## config.mk

```make
export PLATFORM = asap7
export DESIGN_NAME = bcd_ctr_n
export DESIGN_NICKNAME = d
export VERILOG_FILES = /design/src/rtl/bcd_ctr_n.sv
export SDC_FILE = /design/constraint.sdc
export NUM_CORES = 1
export LEC_CHECK = 0
export ABC_AREA = 1
export ABC_CLOCK_PERIOD_IN_PS = 730
export BUFFER_PORTS_ARGS = -buffer_cell BUFx2_ASAP7_75t_R
export CAP_MARGIN = 20
export CORE_MARGIN = 0.75
export CORE_UTILIZATION = 65
export CORNER = TC
export DETAILED_ROUTE_END_ITERATION = 10
export PLACE_DENSITY_LB_ADDON = 0.1
export SETUP_SLACK_MARGIN = 5.0
export SLEW_MARGIN = 20
export SYNTH_ARGS = -nofsm -noshare
export SYNTH_HDL_FRONTEND = slang
export SYNTH_SLANG_ARGS = --single-unit
```

## constraint.sdc

```tcl
# times in ps, capacitances in fF
create_clock -name clk -period 730 [get_ports clk]
set_clock_uncertainty 15 [all_clocks]
set_input_delay 36.5 -clock clk [delete_from_list [all_inputs] [get_ports clk]]
set_output_delay 36.5 -clock clk [all_outputs]
set_load 0.5 [all_outputs]
```

## src/rtl/bcd_ctr_n.sv

```systemverilog
// N-digit BCD up/down counter with load, inclusive upper limit, and wrap/saturate mode.
// co is combinational terminal count for cascading; wrap pulses one cycle after a wrap step.

module bcd_digit (
  input  logic [3:0] q,
  input  logic [3:0] d,
  input  logic [3:0] lim,
  input  logic       cin,
  input  logic       bin,
  output logic [3:0] dc,
  output logic [3:0] lc,
  output logic [3:0] q_inc,
  output logic [3:0] q_dec
);
  always_comb begin
    dc    = (d   > 4'd9) ? 4'd9 : d;
    lc    = (lim > 4'd9) ? 4'd9 : lim;
    q_inc = q;
    q_dec = q;
    if (cin) q_inc = (q == 4'd9) ? 4'd0 : q + 4'd1;
    if (bin) q_dec = (q == 4'd0) ? 4'd9 : q - 4'd1;
  end
endmodule

module bcd_ctr_n #(
  parameter int DIGITS = 4
) (
  input  logic                  clk,
  input  logic                  clr_n,
  input  logic                  en,
  input  logic                  ld,
  input  logic                  up,
  input  logic                  sat,
  input  logic [4*DIGITS-1:0]   d,
  input  logic [4*DIGITS-1:0]   lim,
  output logic [4*DIGITS-1:0]   q,
  output logic                  co,
  output logic                  wrap
);
  logic [DIGITS-1:0][3:0] q_r, q_nxt, dc_v, lc_v, inc_v, dec_v;
  logic [DIGITS-1:0]      cy, bw;
  logic                   wrap_nxt, ge, gt, zero;

  // cy[g]: all lower digits are 9 (increment ripples in); bw[g]: all lower are 0.
  assign cy[0] = 1'b1;
  assign bw[0] = 1'b1;

  genvar g;
  generate
    for (g = 0; g < DIGITS; g++) begin : g_dig
      if (g > 0) begin : g_chain
        assign cy[g] = cy[g-1] & (q_r[g-1] == 4'd9);
        assign bw[g] = bw[g-1] & (q_r[g-1] == 4'd0);
      end
      bcd_digit u_dig (
        .q    (q_r[g]),
        .d    (d[4*g +: 4]),
        .lim  (lim[4*g +: 4]),
        .cin  (cy[g]),
        .bin  (bw[g]),
        .dc   (dc_v[g]),
        .lc   (lc_v[g]),
        .q_inc(inc_v[g]),
        .q_dec(dec_v[g])
      );
    end
  endgenerate

  // Every nibble is <= 9, so packed compare equals digit-wise MSD-first compare.
  assign ge   = (q_r >= lc_v);
  assign gt   = (q_r >  lc_v);
  assign zero = (q_r == '0);
  assign co   = en & ((up & ge) | (~up & zero));
  assign q    = q_r;

  always_comb begin
    q_nxt    = q_r;
    wrap_nxt = 1'b0;
    if (ld) begin
      q_nxt = (dc_v < lc_v) ? dc_v : lc_v;
    end else if (en) begin
      if (up) begin
        if (!ge)      q_nxt = inc_v;
        else if (sat) q_nxt = lc_v;
        else begin
          q_nxt    = '0;
          wrap_nxt = 1'b1;
        end
      end else begin
        if (gt)         q_nxt = lc_v;
        else if (!zero) q_nxt = dec_v;
        else if (!sat) begin
          q_nxt    = lc_v;
          wrap_nxt = 1'b1;
        end
      end
    end
  end

  always_ff @(posedge clk or negedge clr_n) begin
    if (!clr_n) begin
      q_r  <= '0;
      wrap <= 1'b0;
    end else begin
      q_r  <= q_nxt;
      wrap <= wrap_nxt;
    end
  end
endmodule
```

## asap7_excerpts/config.mk

```make
# Some lines of asap7/config.mk
# The design's config.mk overrides what is set with ?=.
export DONT_USE_CELLS          = *x1p*_ASAP7* *xp*_ASAP7*
export DONT_USE_CELLS          += SDF* ICG*
export MIN_ROUTING_LAYER       ?= M2
export MIN_CLK_ROUTING_LAYER   ?= M4
export MAX_ROUTING_LAYER       ?= M7
```

## asap7_excerpts/tech.lef

```lef
# Some lines of asap7/lef/asap7_tech_1x_201209.lef
LAYER M1
  TYPE ROUTING ;
  DIRECTION VERTICAL ;
  PITCH 0.036 ;
  WIDTH 0.018 ;
END M1
LAYER M2
  TYPE ROUTING ;
  DIRECTION HORIZONTAL ;
  WIDTH 0.018 ;
  PITCH 0.045 0.036 ;
END M2
LAYER M3
  TYPE ROUTING ;
  DIRECTION VERTICAL ;
  PITCH 0.036 ;
  WIDTH 0.018 ;
END M3
LAYER M4
  TYPE ROUTING ;
  DIRECTION HORIZONTAL ;
  PITCH 0.048 ;
  WIDTH 0.024 ;
END M4
LAYER M5
  TYPE ROUTING ;
  DIRECTION VERTICAL ;
  PITCH 0.048 ;
  WIDTH 0.024 ;
END M5
LAYER M6
  TYPE ROUTING ;
  DIRECTION HORIZONTAL ;
  PITCH 0.064 ;
  WIDTH 0.032 ;
END M6
LAYER M7
  TYPE ROUTING ;
  DIRECTION VERTICAL ;
  PITCH 0.064 ;
  WIDTH 0.032 ;
  TYPE ROUTING ;
  DIRECTION VERTICAL ;
END M7
# Some lines of asap7/lef/asap7sc7p5t_28_R_1x_220121a.lef
SITE asap7sc7p5t
  CLASS CORE ;
  SIZE 0.054 BY 0.270 ;
END asap7sc7p5t
```

## asap7_excerpts/setRC.tcl

```tcl
# Some lines of asap7/setRC.tcl
# kohm/um and fF/um, for estimates until the routed wires are extracted.
set_layer_rc -layer M2 -resistance 4.62311E-02 -capacitance 1.84542E-01
set_layer_rc -layer M3 -resistance 3.63251E-02 -capacitance 1.53955E-01
set_layer_rc -layer M4 -resistance 2.03083E-02 -capacitance 1.89434E-01
set_layer_rc -layer M5 -resistance 1.93005E-02 -capacitance 1.71593E-01
set_layer_rc -layer M6 -resistance 1.18619E-02 -capacitance 1.76146E-01
set_layer_rc -layer M7 -resistance 1.25311E-02 -capacitance 1.47030E-01
set_wire_rc -signal -resistance 3.23151E-02 -capacitance 1.73323E-01
set_wire_rc -clock -resistance 5.13971E-02 -capacitance 1.44549E-01
```

## asap7_excerpts/cells.lib

```liberty
/* Excerpt of the cell library that the flow read, with its values unchanged. Cells: for some kinds
   of gate, the type with the most total area after synthesis (run 1). Some cells of the worst setup
   path after layout (run 1) are included. Delay tables are given for some arcs of that path.
   Further tables are examples, with their first few index points only. Units and nominal
   conditions, the same in each file, are given once. Everything else is left out. */
/* asap7/lib/NLDM/asap7sc7p5t_AO_RVT_TT_nldm_211120.lib.gz */
library (asap7sc7p5t_AO_RVT_TT_nldm_211120) {
  delay_model : table_lookup;
  capacitive_load_unit (1,ff);
  leakage_power_unit : "1pW";
  time_unit : "1ps";
  voltage_unit : "1V";
  input_threshold_pct_fall : 50;
  input_threshold_pct_rise : 50;
  nom_temperature : 25;
  nom_voltage : 0.7;
  output_threshold_pct_fall : 50;
  output_threshold_pct_rise : 50;
  slew_lower_threshold_pct_fall : 10;
  slew_lower_threshold_pct_rise : 10;
  slew_upper_threshold_pct_fall : 90;
  slew_upper_threshold_pct_rise : 90;
  operating_conditions (PVT_0P7V_25C) {
    process : 1;
    temperature : 25;
    voltage : 0.7;
  }
  cell (AOI21x1_ASAP7_75t_R) {
    area : 0.11664;
    leakage_power () {
      value : 126.959;
    }
    pin (Y) {
      direction : output;
      function : "(!A1 * !B) + (!A2 * !B)";
      max_capacitance : 23.04;
    }
    pin (A1) {
      direction : input;
      capacitance : 1.11252;
    }
    pin (A2) {
      direction : input;
      capacitance : 0.963289;
    }
    pin (B) {
      direction : input;
      capacitance : 1.13437;
    }
  }
}
/* asap7/lib/NLDM/asap7sc7p5t_INVBUF_RVT_TT_nldm_220122.lib.gz */
library (asap7sc7p5t_INVBUF_RVT_TT_nldm_211120) {
  lu_table_template (delay_template_7x7_x1) {
    variable_1 : input_net_transition;
    variable_2 : total_output_net_capacitance;
  }
  cell (BUFx3_ASAP7_75t_R) {
    area : 0.08748;
    pin (Y) {
      direction : output;
      function : "A";
      max_capacitance : 92.16;
      timing () {
        related_pin : "A";
        timing_sense : positive_unate;
        timing_type : combinational;
        cell_rise (delay_template_7x7_x1) {
          index_1 ("5, 10, 20, 40, 80, 160, 320");
          index_2 ("1.44, 2.88, 5.76, 11.52, 23.04, 46.08, 92.16");
          values ( \
            "15.3359, 17.743, 21.9643, 29.8402, 45.2127, 75.7325, 136.685", \
            "17.108, 19.5031, 23.7218, 31.6066, 46.9681, 77.5072, 138.462", \
            "20.3993, 22.7706, 26.961, 34.7612, 50.1283, 80.6707, 141.619", \
            "25.6271, 28.069, 32.3295, 40.228, 55.5787, 85.9752, 146.954", \
            "32.6833, 35.2581, 39.5581, 47.4627, 62.842, 93.3083, 154.336", \
            "41.9449, 44.8229, 49.3642, 57.2867, 72.6131, 103.187, 164.469", \
            "53.6869, 56.99, 62.0785, 70.2437, 85.4655, 115.86, 176.886" \
          );
        }
      }
    }
    pin (A) {
      direction : input;
      capacitance : 0.62959;
    }
  }
  cell (INVx1_ASAP7_75t_R) {
    area : 0.04374;
    pin (Y) {
      direction : output;
      function : "!A";
      max_capacitance : 46.08;
      timing () {
        related_pin : "A";
        timing_sense : negative_unate;
        timing_type : combinational;
        cell_rise (delay_template_7x7_x1) {
          index_1 ("5, 10, 20, 40, 80, 160, 320");
          index_2 ("0.72, 1.44, 2.88, 5.76, 11.52, 23.04, 46.08");
          values ( \
            "6.90715, 9.84125, 15.5755, 26.9756, 49.6911, 95.0852, 185.841", \
            "8.69936, 11.6159, 17.3129, 28.738, 51.4415, 96.774, 187.526", \
            "11.5932, 15.2686, 21.1646, 32.4575, 55.0418, 100.506, 191.151", \
            "15.6899, 20.6986, 28.2361, 39.9619, 62.513, 107.798, 198.791", \
            "21.0838, 28.1233, 38.7407, 54.3196, 77.9532, 123.03, 213.516", \
            "28.5652, 38.3047, 53.061, 74.7708, 106.1, 154.007, 243.749", \
            "38.8422, 52.0426, 72.259, 102.852, 146.785, 210.057, 305.864" \
          );
        }
      }
    }
    pin (A) {
      direction : input;
      capacitance : 0.619928;
    }
  }
}
/* asap7/lib/NLDM/asap7sc7p5t_OA_RVT_TT_nldm_211120.lib.gz */
library (asap7sc7p5t_OA_RVT_TT_nldm_211120) {
  power_lut_template (power_template_7x7_x1) {
    variable_1 : input_transition_time;
    variable_2 : total_output_net_capacitance;
  }
  cell (OAI21x1_ASAP7_75t_R) {
    area : 0.11664;
    leakage_power () {
      value : 140.085;
    }
    pin (Y) {
      direction : output;
      function : "(!A1 * !A2) + (!B)";
      max_capacitance : 46.08;
      internal_power () {
        related_pin : "B";
        when : "(!A1 * A2)";
        rise_power (power_template_7x7_x1) {
          index_1 ("5, 10, 20");
          index_2 ("0.72, 1.44");
          values ( \
            "0.340016, 0.343668", \
            "0.330112, 0.336726", \
            "0.325808, 0.327741" \
          );
        }
      }
    }
    pin (A1) {
      direction : input;
      capacitance : 1.1124;
    }
    pin (A2) {
      direction : input;
      capacitance : 0.952497;
    }
    pin (B) {
      direction : input;
      capacitance : 1.25069;
    }
  }
}
/* asap7/lib/NLDM/asap7sc7p5t_SIMPLE_RVT_TT_nldm_211120.lib.gz */
library (asap7sc7p5t_SIMPLE_RVT_TT_nldm_211120) {
  lu_table_template (delay_template_7x7_x1) {
    variable_1 : input_net_transition;
    variable_2 : total_output_net_capacitance;
  }
  power_lut_template (power_template_7x7_x1) {
    variable_1 : input_transition_time;
    variable_2 : total_output_net_capacitance;
  }
  cell (NAND2x1_ASAP7_75t_R) {
    area : 0.08748;
    leakage_power () {
      value : 91.2355;
    }
    pin (Y) {
      direction : output;
      function : "(!A) + (!B)";
      max_capacitance : 46.08;
    }
    pin (A) {
      direction : input;
      capacitance : 0.990183;
    }
    pin (B) {
      direction : input;
      capacitance : 0.990331;
    }
  }
  cell (NOR2x1_ASAP7_75t_R) {
    area : 0.08748;
    leakage_power () {
      value : 82.0628;
    }
    pin (Y) {
      direction : output;
      function : "(!A * !B)";
      max_capacitance : 46.08;
      timing () {
        related_pin : "A";
        timing_sense : negative_unate;
        timing_type : combinational;
        cell_rise (delay_template_7x7_x1) {
          index_1 ("5, 10, 20, 40, 80, 160, 320");
          index_2 ("0.72, 1.44, 2.88, 5.76, 11.52, 23.04, 46.08");
          values ( \
            "9.49606, 12.3667, 18.0219, 29.2492, 51.6506, 96.4158, 185.878", \
            "11.0345, 13.9278, 19.6124, 30.8605, 53.2708, 98.0424, 187.542", \
            "13.4771, 16.6966, 22.4117, 33.688, 56.1423, 100.93, 190.424", \
            "16.7342, 20.6124, 27.3509, 39.1046, 61.6119, 106.296, 196.011", \
            "20.8504, 25.9927, 34.468, 48.3573, 72.3288, 116.989, 206.751", \
            "25.2769, 32.434, 43.7216, 61.7229, 90.5384, 138.6, 228.136", \
            "29.8446, 39.6717, 55.2448, 79.5158, 115.908, 174.668, 271.132" \
          );
        }
      }
      internal_power () {
        related_pin : "B";
        rise_power (power_template_7x7_x1) {
          index_1 ("5, 10");
          index_2 ("0.72, 1.44, 2.88");
          values ( \
            "0.228081, 0.232551, 0.235763", \
            "0.22085, 0.227728, 0.229636" \
          );
        }
      }
    }
    pin (A) {
      direction : input;
      capacitance : 1.00136;
    }
    pin (B) {
      direction : input;
      capacitance : 1.01718;
    }
  }
}
```

* After elaboration in Yosys (flattened, before gate mapping)
Index checks and enable logic that the tools add are counted.
Storage, ports and cells: flip-flop bits (word level) 17, logic and storage cells 92, input bits 38
Operators by class: reductions and logical operators 13, bitwise gates (word level) 9, equality and inequality tests 8, add/sub/neg operators 8, order comparisons 11, muxes and demuxes 38
Operators with widths (count):
- $mux 16 | 9
- $mux 4 | 22
- $gt 4x4->1 const B | 8
- $add 4x1->4 const B | 4
- $eq 4x4->1 const B | 4
- $ge 16x16->1 | 1
- $gt 16x16->1 | 1
- $logic_not 16->1 | 1
- $logic_not 4->1 | 4
- $lt 16x16->1 | 1
- $sub 4x1->4 const B | 4
- $reduce_bool 5->1 | 3
- $ne 4x2->1 const B | 3
- $reduce_and 4->1 | 3
- $and 1x1->1 | 7
- $mux 1 | 7
- $ne 5x5->1 const B | 1
- $reduce_and 2->1 | 1
- $reduce_bool 2->1 | 1
- $not 1->1 | 1
- $or 1x1->1 | 1

* Longest topological paths before layout
Gate-level depths: netlist (run 1).
depth in word-level cells 9, gate-level depth with buffers 17, depth with buffers taken out 15

* By module
A second synthesis (run 1) with hierarchy kept.
Unflattened totals: cells, all modules 662, area, all modules 70.348 um^2
Modules (own cells, without submodules):
- bcd_ctr_n | area each 53.319 um^2, cells each 494, sequential area each 6.444 um^2, instances 1
- bcd_digit | area each 4.257 um^2, cells each 42, sequential area each 0.000 um^2, instances 4

* Least setup slack after synthesis (run 1)
OpenSTA, ideal clock, no wires.
path kind reg2reg, from reg q_r, in the netlist q[10], to reg q_r, in the netlist q[8], library setup time 23.9 ps, data arrival time 377.5 ps, stages on the path, launching flop included 15, setup slack 313.6 ps, data required time 691.1 ps, clock period less this slack 416.4 ps, buffers on the path 1, cell sequence DFFASRHQNx1 -> INVx2 -> AOI21x1 -> INVx1 -> AOI21x1 -> NAND2x1 -> OAI21x1 -> AOI21x1 -> OAI21x1 -> BUFx6f -> NOR2x2 -> AOI21x1 -> OAI21x1 -> NOR2x1 -> AOI21x1
Between the ends: longest elaborated chain between the ends 8, elaborated cells between the ends (all ways) 19
RTL lines:
- start, declared | RTL line 40 | logic [DIGITS-1:0][3:0] q_r, q_nxt, dc_v, lc_v, inc_v, dec_v;
- start signal, assigned | RTL line 105 | q_r <= q_nxt;
- branches (longest 8 deep; another with $gt 16x16->1)
Parallel ways; which one is timed is not known. The select of a mux whose other input is x is not followed. A chain may end at the register's enable or synchronous reset.

* Final worst setup path (run 1)
from reg q_r, in the netlist q[10], to reg q_r, in the netlist q[5]
Between the ends: longest elaborated chain between the ends 6, elaborated cells between the ends (all ways) 13
RTL lines:
- branches (longest 6 deep; another with $gt 16x16->1)
Parallel ways; which one is timed is not known. The select of a mux whose other input is x is not followed.

* Use of the excerpt's cells after synthesis (run 1)
Instances and area:
- OAI21x1 | count 104, total area 12.131 um^2
- NOR2x1 | count 101, total area 8.835 um^2
- NAND2x1 | count 97, total area 8.486 um^2
- AOI21x1 | count 57, total area 6.648 um^2
- INVx1 | count 83, total area 3.630 um^2
- BUFx3 | count 9, total area 0.787 um^2
- types not in the excerpt (28) | count 168, total area 23.445 um^2
- total | count 619, total area 63.962 um^2

* Cell delays on the worst setup path of the routed design (run 1)
Extracted parasitics: loads include the wires, and delays are computed at the effective capacitance, not at the whole load.
Launch: path kind reg2reg, launch clock arrival 48.6 ps
Arcs:
- DFFASRHQNx1 | timing arc CLK to QN, edges rise to fall, wire delay to the input 0.0 ps, input slew 37.7 ps, fanout 4, load capacitance 5.00 fF, arc delay 87.0 ps
- INVx2 | timing arc A to Y, edges fall to rise, wire delay to the input 0.3 ps, input slew 54.3 ps, fanout 8, load capacitance 7.50 fF, arc delay 35.1 ps
- AOI21x1 | timing arc B to Y, edges rise to fall, wire delay to the input 0.3 ps, input slew 45.5 ps, fanout 2, load capacitance 2.01 fF, arc delay 20.7 ps
- INVx1 | timing arc A to Y, edges fall to rise, wire delay to the input 0.1 ps, input slew 23.4 ps, fanout 1, load capacitance 1.20 fF, arc delay 14.9 ps
- AOI21x1 | timing arc A1 to Y, edges rise to fall, wire delay to the input 0.1 ps, input slew 16.9 ps, fanout 2, load capacitance 2.41 fF, arc delay 16.7 ps
- NAND2x1 | timing arc B to Y, edges fall to rise, wire delay to the input 0.2 ps, input slew 22.2 ps, fanout 1, load capacitance 1.10 fF, arc delay 15.7 ps
- OAI21x1 | timing arc A2 to Y, edges rise to fall, wire delay to the input 0.1 ps, input slew 17.6 ps, fanout 1, load capacitance 1.73 fF, arc delay 13.7 ps
- AOI21x1 | timing arc A2 to Y, edges fall to rise, wire delay to the input 0.3 ps, input slew 17.5 ps, fanout 8, load capacitance 11.03 fF, arc delay 51.8 ps
- OAI21x1 | timing arc B to Y, edges rise to fall, wire delay to the input 4.2 ps, input slew 107.0 ps, fanout 11, load capacitance 15.59 fF, arc delay 81.9 ps
- AOI21x1 | timing arc A2 to Y, edges fall to rise, wire delay to the input 2.6 ps, input slew 120.5 ps, fanout 2, load capacitance 1.94 fF, arc delay 34.7 ps
- BUFx3 | timing arc A to Y, edges rise to rise, wire delay to the input 0.2 ps, input slew 40.9 ps, fanout 12, load capacitance 14.73 fF, arc delay 43.5 ps
- NOR2x1 | timing arc B to Y, edges rise to fall, wire delay to the input 2.0 ps, input slew 50.6 ps, fanout 1, load capacitance 1.37 fF, arc delay 20.8 ps
- NOR2x1 | timing arc A to Y, edges fall to rise, wire delay to the input 0.2 ps, input slew 24.4 ps, fanout 1, load capacitance 1.14 fF, arc delay 16.1 ps
- NOR2x1 | timing arc B to Y, edges rise to fall, wire delay to the input 0.1 ps, input slew 21.0 ps, fanout 1, load capacitance 1.15 fF, arc delay 13.7 ps
- AOI21x1 | timing arc A2 to Y, edges fall to rise, wire delay to the input 0.1 ps, input slew 16.3 ps, fanout 1, load capacitance 0.63 fF, arc delay 12.8 ps
End of the path: data arrival time 538.5 ps, data required time 746.3 ps, setup slack 207.9 ps

==> metrics, run 1 <==
status=completed; Starting Density=0.666; leakage=between 40 and 50 nW; Sequential Power Share=0.155; Placer Congestion=between 0.5 and 0.6; GR peak layer=M2; H-Tree Level Count=1; synth top area cells=OAI21x1 (19%), NOR2x1 (14%), NAND2x1 (13%); TritonCTS clock tree=built; Antenna Nets Post-Route=0; Max Cap Viol=0; die area=~130 µm²; hold_buf cts=2; simple-gate area share of the yosys netlist=0.390; sw frac=0.583; drt first pass iters=5; most frequent cells in the layout=OAI21x1 (104), NOR2x1 (101), NAND2x1 (97), INVx1 (83), BUFx2 (60); routed len/inst=between 1.5 and 2 µm; CP required=about 750 ps; Post-Place Setup Slack=199 ps; M4 Resource Use GR=0.0141; endpoints failing setup=0; share of layout cells above drive strength 1=0.208; residual DRC count=0; Comb power frac=0.797; Routed WL=1390 µm; Yosys reg bits=17; DRT iter0 DRCs=46; fmax=about 1900 MHz; Final Critical Period=around 520 ps; GRT overflow=0; Slew headroom=0.301; area delta synth->final=8.09%; Total GRT Usage=0.132; Fin Setup TNS=0 ps; Vias/cell=between 7 and 8; Final Hold Violating Endpoints=0; placed cells=740; syn avg cell area=between 0.1 and 0.15 µm²; async set-or-reset flop fraction in the synthesized netlist=1.00; Synth top area share=0.190; Clock transition at path regs=~38 ps; register area share after synthesis=0.101; CP Max Fanout=12; die width=11.4 µm; Worst-Skew Late Latency=between 40 and 50 ps; Tcrit/Tclk final=0.715; worst-margin pin slew=about 220 ps; Worst Path Arrival=roughly 540 ps; RSZ-0062 raised after global routing=false; largest net degree at the start of global routing=20; Post-DP HPWL=around 1200 µm; Switch Pwr=0.256 mW; via count=~5.2k; Hold WC Path Type=input port to asynchronous set/reset pin; commonest non-fill, non-tap cell in the layout=OAI21x1; M3 usage in global routing=0.293; Synth Warn #=1; largest family of logic cells by synthesized area=simple AND/OR/NAND/NOR gates; CTS buffer count=3; xor-xnor portion of the synthesized cell area=0.0486; crit path capture type=register; CP max stage delay=between 80 and 90 ps; fin. max-slew vios=0; worst setup slack after layout=between 200 and 250 ps; I/O Buffers=55; root buffer cell=BUFx2; setup bufs post-CTS=0; Max clock buf depth=2; IO Pins=56; Yosys top cell by area=OAI21x1; CP Class=register to register; Core ar.=between 90 and 100 µm²; power per cell area=roughly 6300 nW/µm²; Crit path max-delay family=compound AO/OA/AOI/OAI gates; cell chain of the critical path=INVx2, AOI21x1, INVx1, AOI21x1, NAND2x1, OAI21x1, AOI21x1, OAI21x1, AOI21x1, BUFx3, NOR2x1, NOR2x1, NOR2x1, AOI21x1; complex-gate fraction of the synthesized area=0.350; M2 Resource Use GR=0.305; Worst setup SP type=register; n_diodes=0; count of cell types in the netlist=34; final cell count without fillers=746; WP buf/inv=3; Int Pwr=approximately 0.18 mW; clock sink count=17; number of global-route vias before repair=slightly below 5k; proportion of power drawn by the clock network=0.047; Peak VDD IR=approximately 2700 µV; crit path max-delay cell type=DFFASRHQNx1; nets=~700; die height=11.4 µm; Row Count=36; first-pass GRT wire length=between 2000 and 2500 µm; synthesized cell area=64.0 µm²; adder-cell area share of the yosys netlist=0; ys flop type=DFFASRHQNx1; Power, Total=0.439 mW; post-CTS sizing=0; Syn Inst Count=just over 600; most used cell along the critical path=AOI21x1
==> synth_stat cells (2+ instances only) <==
library cell	count
NAND3x1	7
NOR3x1	6
AND4x1	3
AOI211x1	6
XOR2x2	14
XOR2x1	3
INVx1	83
AND3x1	5
AOI21x1	57
OAI21x1	104
BUFx2	9
INVx2	9
OR4x1	2
INVx4	3
NOR2x2	6
OR3x1	4
AO21x1	21
AND2x2	31
BUFx6f	3
NAND2x2	2
BUFx3	9
NOR2x1	101
BUFx4f	2
NAND2x1	97
DFFASRHQNx1	17
OA21x2	7
==> cell type report <==
class | count | area, µm²
fill | 571 | 26.9
clock buffer | 4 | 0.423
tie | 17 | 0.744
inverter | 97 | 4.64
timing repair buffer | 59 | 4.33
tap | 72 | 2.10
multi-input combinational | 480 | 50.5
sequential | 17 | 6.44
==> worst register-to-register path, stage by stage, from the launching register on <==
cell,delay [ps]
DFFASRHQNx1,87
INVx2,35
AOI21x1,21
INVx1,15
AOI21x1,17
NAND2x1,16
OAI21x1,14
AOI21x1,52
OAI21x1,86
AOI21x1,37
BUFx3,44
NOR2x1,23
NOR2x1,16
NOR2x1,14
AOI21x1,13
==> final timing paths <==
path	from	end	slack, ps	cells after the start
min in group clk	d[11]	q[11]$_DFFE_PN0P_	14	5
hold reg to reg	q[3]$_DFFE_PN0P_	q[3]$_DFFE_PN0P_	73	2
max in group asynchronous	clr_n	q[8]$_DFFE_PN0P_	666	3
hold / removal	clr_n	q[0]$_DFFE_PN0P_	10	3
setup / recovery	q[10]$_DFFE_PN0P_	q[5]$_DFFE_PN0P_	208	14
setup reg to reg	q[10]$_DFFE_PN0P_	q[5]$_DFFE_PN0P_	208	14
==> layer usage <==
| layer | vias up | routed length, µm |
|---|---|---|
| M7 | - | 3 |
| M3 | 338 | 741 |
| M1 | 2056 | - |
| M5 | 6 | 27 |
| M4 | 46 | 125 |
| M2 | 2786 | 490 |
| M6 | 6 | 1 |
==> state kept, by name, summed over array words and instances, names as in the netlist <==
| name | count |
|---|---|
| q | 16 |
| wrap | 1 |
==> metrics by stage <==
stage	cell area [µm²]	hold slack (ps)	util
floorplan	64.7	0.337	-
finish	69.1	9.53	0.720
global route	69.1	11.5	0.720
detailed placement	68.6	36.5	0.714
global placement	68.6	35.7	0.714
CTS	69.1	10.8	0.720
==> cell families after synthesis <==
kind of cell / after synthesis
other cells: 1
xor+xnor: 19
flops: 17
compound gates: 195
buf+inv: 121
simple gates: 266
==> power groups by stage <==
stage / clock network [mW] / registers (mW) / logic (mW)
global route: 0.0215 / 0.0695 / 0.367
detailed placement: 0 / 0.0689 / 0.347
CTS: 0.0206 / 0.0679 / 0.348
global placement: 0 / 0.0685 / 0.344
floorplan: 0 / 0.0528 / 0.323
finish: 0.0208 / 0.0681 / 0.350
Note: power is estimated with default switching activity, not from simulation.
==> inputs of run 2 (changes only) <==
Settings changed: ABC_CLOCK_PERIOD_IN_PS 730 to 430, CORE_UTILIZATION 65 to 55.
Clock period 730 ps to 430 ps, I/O delays scaled along.
==> run 2 against run 1 <==
Power up 85%. Sequential power up 42%. Routed wire length up 6.5%. Critical path type is now register to output pin. Critical endpoint is now co. Highest routed layer is now M5.
==> metrics, run 2 (synthesized netlist as in run 1, its figures left out) <==
Slew headroom=0.612 (was 0.301); Peak VDD IR=4850 µV (was 2730 µV); Max Cap Viol=0 (unchanged); Worst Path Arrival=376 ps (was 538 ps); die height=12.3 µm (was 11.4 µm); routed len/inst=1.86 µm (about the same); first-pass GRT wire length=2420 µm (was 2300 µm); Max clock buf depth=2 (unchanged); die width=12.3 µm (was 11.4 µm); CP startpoint=q[13]$_DFFE_PN0P_ (was q[10]$_DFFE_PN0P_); root buffer cell=BUFx4 (was BUFx2); crit path capture type=output pin (was register); Antenna Nets Post-Route=0 (unchanged); H-Tree Level Count=1 (unchanged); share of layout cells above drive strength 1=0.256 (was 0.208); n_diodes=0 (unchanged); reg-to-reg startpoint=q[5]$_DFFE_PN0P_ (was q[10]$_DFFE_PN0P_); largest net degree at the start of global routing=18 (was 20); Starting Density=0.565 (was 0.666); CTS buffer count=3 (unchanged); Vias/cell=6.74 (was 7.02); Final Critical Period=413 ps; WP buf/inv=3 (unchanged); Row Count=39 (was 36); clock sink count=17 (unchanged); fmax=2420 MHz; final core occ=0.647 (was 0.720); most used cell along the critical path=NAND2x1 (was AOI21x1); residual DRC count=0 (unchanged); Hold Crit Start=d[7]; Hold WC Path Type=input port to register (was input port to asynchronous set/reset pin); worst-margin pin slew=124 ps (was 224 ps); worst setup slack after layout=17.4 ps (was 208 ps); max reg flops=16 (unchanged); Placer Congestion=0.625 (was 0.599); CP Max Fanout=7 (was 12); power per cell area=11000 nW/µm² (was 6340 nW/µm²); GRT overflow=0 (unchanged); Core ar.=113 µm² (was 96.1 µm²); cell chain of the critical path=AO21x1, NAND2x1, NOR2x1, NAND2x1, NOR2x2, INVx3, OAI21x1, BUFx3, OA21x2, BUFx2 (was INVx2, AOI21x1, INVx1, AOI21x1, NAND2x1, OAI21x1, AOI21x1, OAI21x1, AOI21x1, BUFx3, NOR2x1, NOR2x1, NOR2x1, AOI21x1); I/O Buffers=55 (unchanged); RSZ-0062 raised after global routing=false (unchanged); FILL cells=709 (was 571); status=completed (unchanged); Post-Place Setup Slack=12.5 ps (was 199 ps); via count=5351 (was 5238); Final Hold Violating Endpoints=0 (unchanged); number of global-route vias before repair=4999 (was 4858); IO Pins=56 (unchanged); Routed WL=1480 µm (was 1390 µm); Worst setup SP type=register (unchanged); Clock transition at path regs=23 ps (was 38 ps); most frequent cells in the layout=OAI21x1 (104), NOR2x1 (101), NAND2x1 (97), INVx1 (83), BUFx2 (59) (was OAI21x1 (104), NOR2x1 (101), NAND2x1 (97), INVx1 (83), BUFx2 (60)); Crit path max-delay family=compound AO/OA/AOI/OAI gates (unchanged); leakage=53.1 nW (was 47.4 nW); CP required=394 ps (was 746 ps); die area=151 µm² (was 130 µm²); drt first pass iters=4 (was 5); Tcrit/Tclk final=0.960; crit path max-delay cell type=DFFASRHQNx1 (unchanged); nets=755 (was 713); Post-DP HPWL=1240 µm (was 1150 µm); commonest non-fill, non-tap cell in the layout=OAI21x1 (unchanged); TritonCTS clock tree=built (unchanged); area delta synth->final=14.5% (was 8.09%); CP max stage delay=80 ps (was 87 ps); CP Class=register to output pin (was register to register); Fin Setup TNS=0 ps (unchanged); DRT iter0 DRCs=74 (was 46); Total GRT Usage=0.124 (was 0.132); fin. max-slew vios=0 (unchanged); Worst-Skew Late Latency=54 ps (was 49 ps); endpoints failing setup=0 (unchanged)
==> run 2: cell types whose count changed in the layout (fill, tap and decap cells not counted), sizes merged <==
cell	delta
BUF	+42
==> run 2: cell type report <==
class / count / area (µm²) / share of cell area
multi-input combinational: 480 / 50.5 / 0.689
timing repair buffer: 101 / 8.15 / 0.111
sequential: 17 / 6.44 / 0.0880
inverter: 97 / 4.65 / 0.0635
tap: 78 / 2.27 / 0.0311
tie: 17 / 0.744 / 0.0102
clock buffer: 4 / 0.510 / 0.00697
==> run 2: report_power, final <==
group          internal (mW)  switching [mW]
clock                 0.0224          0.0187
sequential            0.0703          0.0264
combinational          0.271           0.401
==> run 2: worst reg2reg max path: stages (launching register included) <==
cell and delay (ps):
DFFASRHQNx1 77, BUFx3 29, NAND2x1 17, NOR2x1 21
AND2x2 31, AND3x2 23, NAND2x1 18, INVx1 20
AO21x2 37, AOI21x1 30, OAI21x1 43, NAND2x1 28
OAI21x1 14
==> run 2: metal layers <==
| metal | wire length, µm | global-route usage | up-vias |
|---|---|---|---|
| M4 | 114 | 0.0125 | 48 |
| M7 | 0 | 0 | - |
| M2 | 546 | 0.285 | 2916 |
| M5 | 36 | 0.0242 | 0 |
| M3 | 780 | 0.271 | 245 |
| M6 | 0 | 0 | 0 |
| M1 | - | - | 2142 |
==> run 2: path summary, 6_finish.rpt <==
kind	cells past startpoint	end	slack (ps)
setup / recovery	10	co	17
hold / removal	5	q[7]$_DFFE_PN0P_	1
setup reg to reg	12	q[9]$_DFFE_PN0P_	24
hold reg to reg	2	q[1]$_DFFE_PN0P_	67
max in group asynchronous	4	q[14]$_DFFE_PN0P_	366
min in group asynchronous	4	q[1]$_DFFE_PN0P_	11
==> run 2: what timing repair did <==
item | CTS | global route
setup buffers | 0 | 10
gates resized for setup | 0 | 2
endpoints found under the hold margin | 18 | 0
hold buffers | 4 | 0
endpoints found under the setup margin | 0 | 10
==> run 2: through the flow <==
| step | instance area [µm²] | power, mW | std cells | hold WS (ps) |
|---|---|---|---|---|
| global placement | 71.5 | 0.740 | 776 | 22.0 |
| detailed placement | 71.5 | 0.745 | 776 | 22.4 |
| finish | 73.2 | 0.809 | 794 | 1.08 |
| CTS | 72.3 | 0.788 | 784 | 1.76 |
| floorplan | 64.7 | 0.639 | 635 | -14.7 |
| global route | 73.2 | 0.844 | 794 | 2.13 |
==> inputs of run 3 (changes only) <==
Settings changed: ABC_CLOCK_PERIOD_IN_PS 430 to 480, CORE_UTILIZATION 55 to 65.
Clock period 430 ps to 480 ps, I/O delays scaled along.
==> run 3 against run 2 <==
Sequential power decreased by 3.8%. Non-clock buffer count fell by 18. First-iteration DRC count grew 39%. Count of clock-buffer cells in the layout did not move. Routed wire length fell by 2.3%. Die area decreased by 14%. Global-route usage grew 1.3 points. Via count shrank 1.2%. Final cell count is 3.0% lower. Largest power group unchanged.
==> metrics, run 3 (synthesized netlist as in run 1, its figures left out) <==
Starting Density=0.666 (was 0.565); Fin Setup TNS=0 ps (unchanged); Max Cap Viol=0 (unchanged); Reg2Reg Setup Slack=42 ps (was 24 ps); Total GRT Usage=0.136 (was 0.124); IO Pins=56 (unchanged); most frequent cells in the layout=OAI21x1 (104), NOR2x1 (101), NAND2x1 (97), INVx1 (83), BUFx2 (63) (was OAI21x1 (104), NOR2x1 (101), NAND2x1 (97), INVx1 (83), BUFx2 (59)); CP startpoint=q[10]$_DFFE_PN0P_ (was q[13]$_DFFE_PN0P_); Worst setup SP type=register (unchanged); die width=11.4 µm (was 12.3 µm); n_diodes=0 (unchanged); FILL cells=599 (was 709); I/O Buffers=55 (unchanged); Hold WC Path Type=input port to register (unchanged); worst reg-to-reg path cell count=14 (was 12); worst-margin pin slew=125 ps (was 124 ps); Worst Path Arrival=469 ps (was 376 ps); Clock transition at path regs=36 ps (was 23 ps); leakage=49.8 nW (was 53.1 nW); placed cells=762 (was 776); Max clock buf depth=2 (unchanged); final cell count without fillers=770 (was 794); M2 wire length=506 µm (was 546 µm); FF+latch area=6.44 µm² (unchanged); routed length on M3=787 µm (was 780 µm); post-CTS sizing=0 (unchanged); largest net degree at the start of global routing=18 (unchanged); reg-to-reg startpoint=q[10]$_DFFE_PN0P_ (was q[5]$_DFFE_PN0P_); Final Critical Period=between 400 and 500 ps; TritonCTS clock tree=built (unchanged); number of global-route vias before repair=5113 (was 4999); share of layout cells above drive strength 1=0.235 (was 0.256); GRT overflow=0 (unchanged); Power, Total=0.691 mW (was 0.809 mW); fmax=2290 MHz; Routed WL=1440 µm (was 1480 µm); Row Count=36 (was 39); RSZ-0062 raised after global routing=false (unchanged); top layer used by detailed routing=M5 (unchanged); power per cell area=9720 nW/µm² (was 11000 nW/µm²); die area=130 µm² (was 151 µm²); FF-to-FF End=q[9]$_DFFE_PN0P_ (unchanged); Tcrit/Tclk final=0.911; area delta synth->final=11.1% (was 14.5%); Setup crit end=q[9]$_DFFE_PN0P_ (was co); clock sink count=17 (unchanged); CP required=512 ps (was 394 ps); nets=737 (was 755); drt first pass iters=3 (was 4); commonest non-fill, non-tap cell in the layout=OAI21x1 (unchanged); worst setup slack after layout=42.5 ps (was 17.4 ps); max reg flops=16 (unchanged); first-pass GRT wire length=2370 µm (was 2420 µm); Placer Congestion=0.608 (was 0.625); residual DRC count=0 (unchanged); Vias/cell=6.86 (was 6.74); M4 routed WL=117 µm (was 114 µm); via count=5285 (was 5351); H-Tree Level Count=1 (unchanged); Final Hold Violating Endpoints=0 (unchanged); Core ar.=96.1 µm² (was 113 µm²); root buffer cell=BUFx2 (was BUFx4); Peak VDD IR=4230 µV (was 4850 µV); Slew headroom=0.608 (was 0.612); Worst-Skew Late Latency=48 ps (was 54 ps); Post-DP HPWL=1210 µm (was 1240 µm); status=completed (unchanged); Hold Crit Start=d[7] (unchanged); DRT iter0 DRCs=103 (was 74); Antenna Nets Post-Route=0 (unchanged); die height=11.4 µm (was 12.3 µm); area taken by multi-input logic gates=50.5 µm² (about the same); routed len/inst=1.88 µm (was 1.86 µm); CP Class=register to register (was register to output pin); CP Max Fanout=9 (was 7); endpoints failing setup=0 (unchanged); CTS buffer count=3 (unchanged); fin. max-slew vios=0 (unchanged); Post-Place Setup Slack=41.8 ps (was 12.5 ps); crit path capture type=register (was output pin)
## run 3: worst min path at each step
stage	slack [ps]	end	cells after the start
after floorplan	-12	q[0]$_DFFE_PN0P_	0
after global placement	24	q[7]$_DFFE_PN0P_	1
after detailed placement	24	q[7]$_DFFE_PN0P_	1
after CTS	0.6	q[11]$_DFFE_PN0P_	5
after global routing	3	q[7]$_DFFE_PN0P_	5
final	3	q[7]$_DFFE_PN0P_	5
## run 3: cell type report
type	count	share of cell area
Inverter	97	0.0652
Multi-Input combinational cell	480	0.710
Sequential cell	17	0.0907
Timing Repair Buffer	83	0.0901
Tap cell	72	0.0295
Tie cell	17	0.0105
Clock buffer	4	0.00410
## run 3: critical path: stages (launching register included)
cell	delay [ps]
DFFASRHQNx1	83
INVx2	31
AOI21x1	25
INVx1	14
AOI21x1	20
NAND3x1	19
NOR2x2	31
INVx3	14
OAI21x1	21
BUFx3	31
NOR2x2	15
AOI21x1	28
OAI21x1	43
NAND2x1	27
OAI21x1	14
## run 3: metrics by stage
step                hold WS, ps  utilization  cell area (µm²)
detailed placement         24.1        0.734             70.5
CTS                       0.570        0.739             71.0
global placement           23.6        0.734             70.5
global route               3.22        0.740             71.1
finish                     2.90        0.740             71.1
floorplan                 -12.2            -             64.7
## run 3: what timing repair did
item	CTS	global route
hold buffers	3	1
hold endpoints to repair	17	1
setup buffers	0	0
endpoints found under the setup margin	0	0
## run 3: power breakdown
| group | total (mW) | leakage [nW] | switching (mW) | internal, mW |
|---|---|---|---|---|
| Clock | 0.0245 | 0.273 | 0.0160 | 0.00853 |
| Combinational | 0.573 | 46.7 | 0.349 | 0.224 |
| Sequential | 0.0931 | 2.87 | 0.0302 | 0.0628 |
## run 3: routing by layer
metal | track usage | vias to the layer above
M1 | - | 2104
M2 | 0.297 | 2814
M3 | 0.316 | 314
M4 | 0.0129 | 53
M5 | 0.0231 | 0
M6 | 0 | 0
M7 | 0 | -
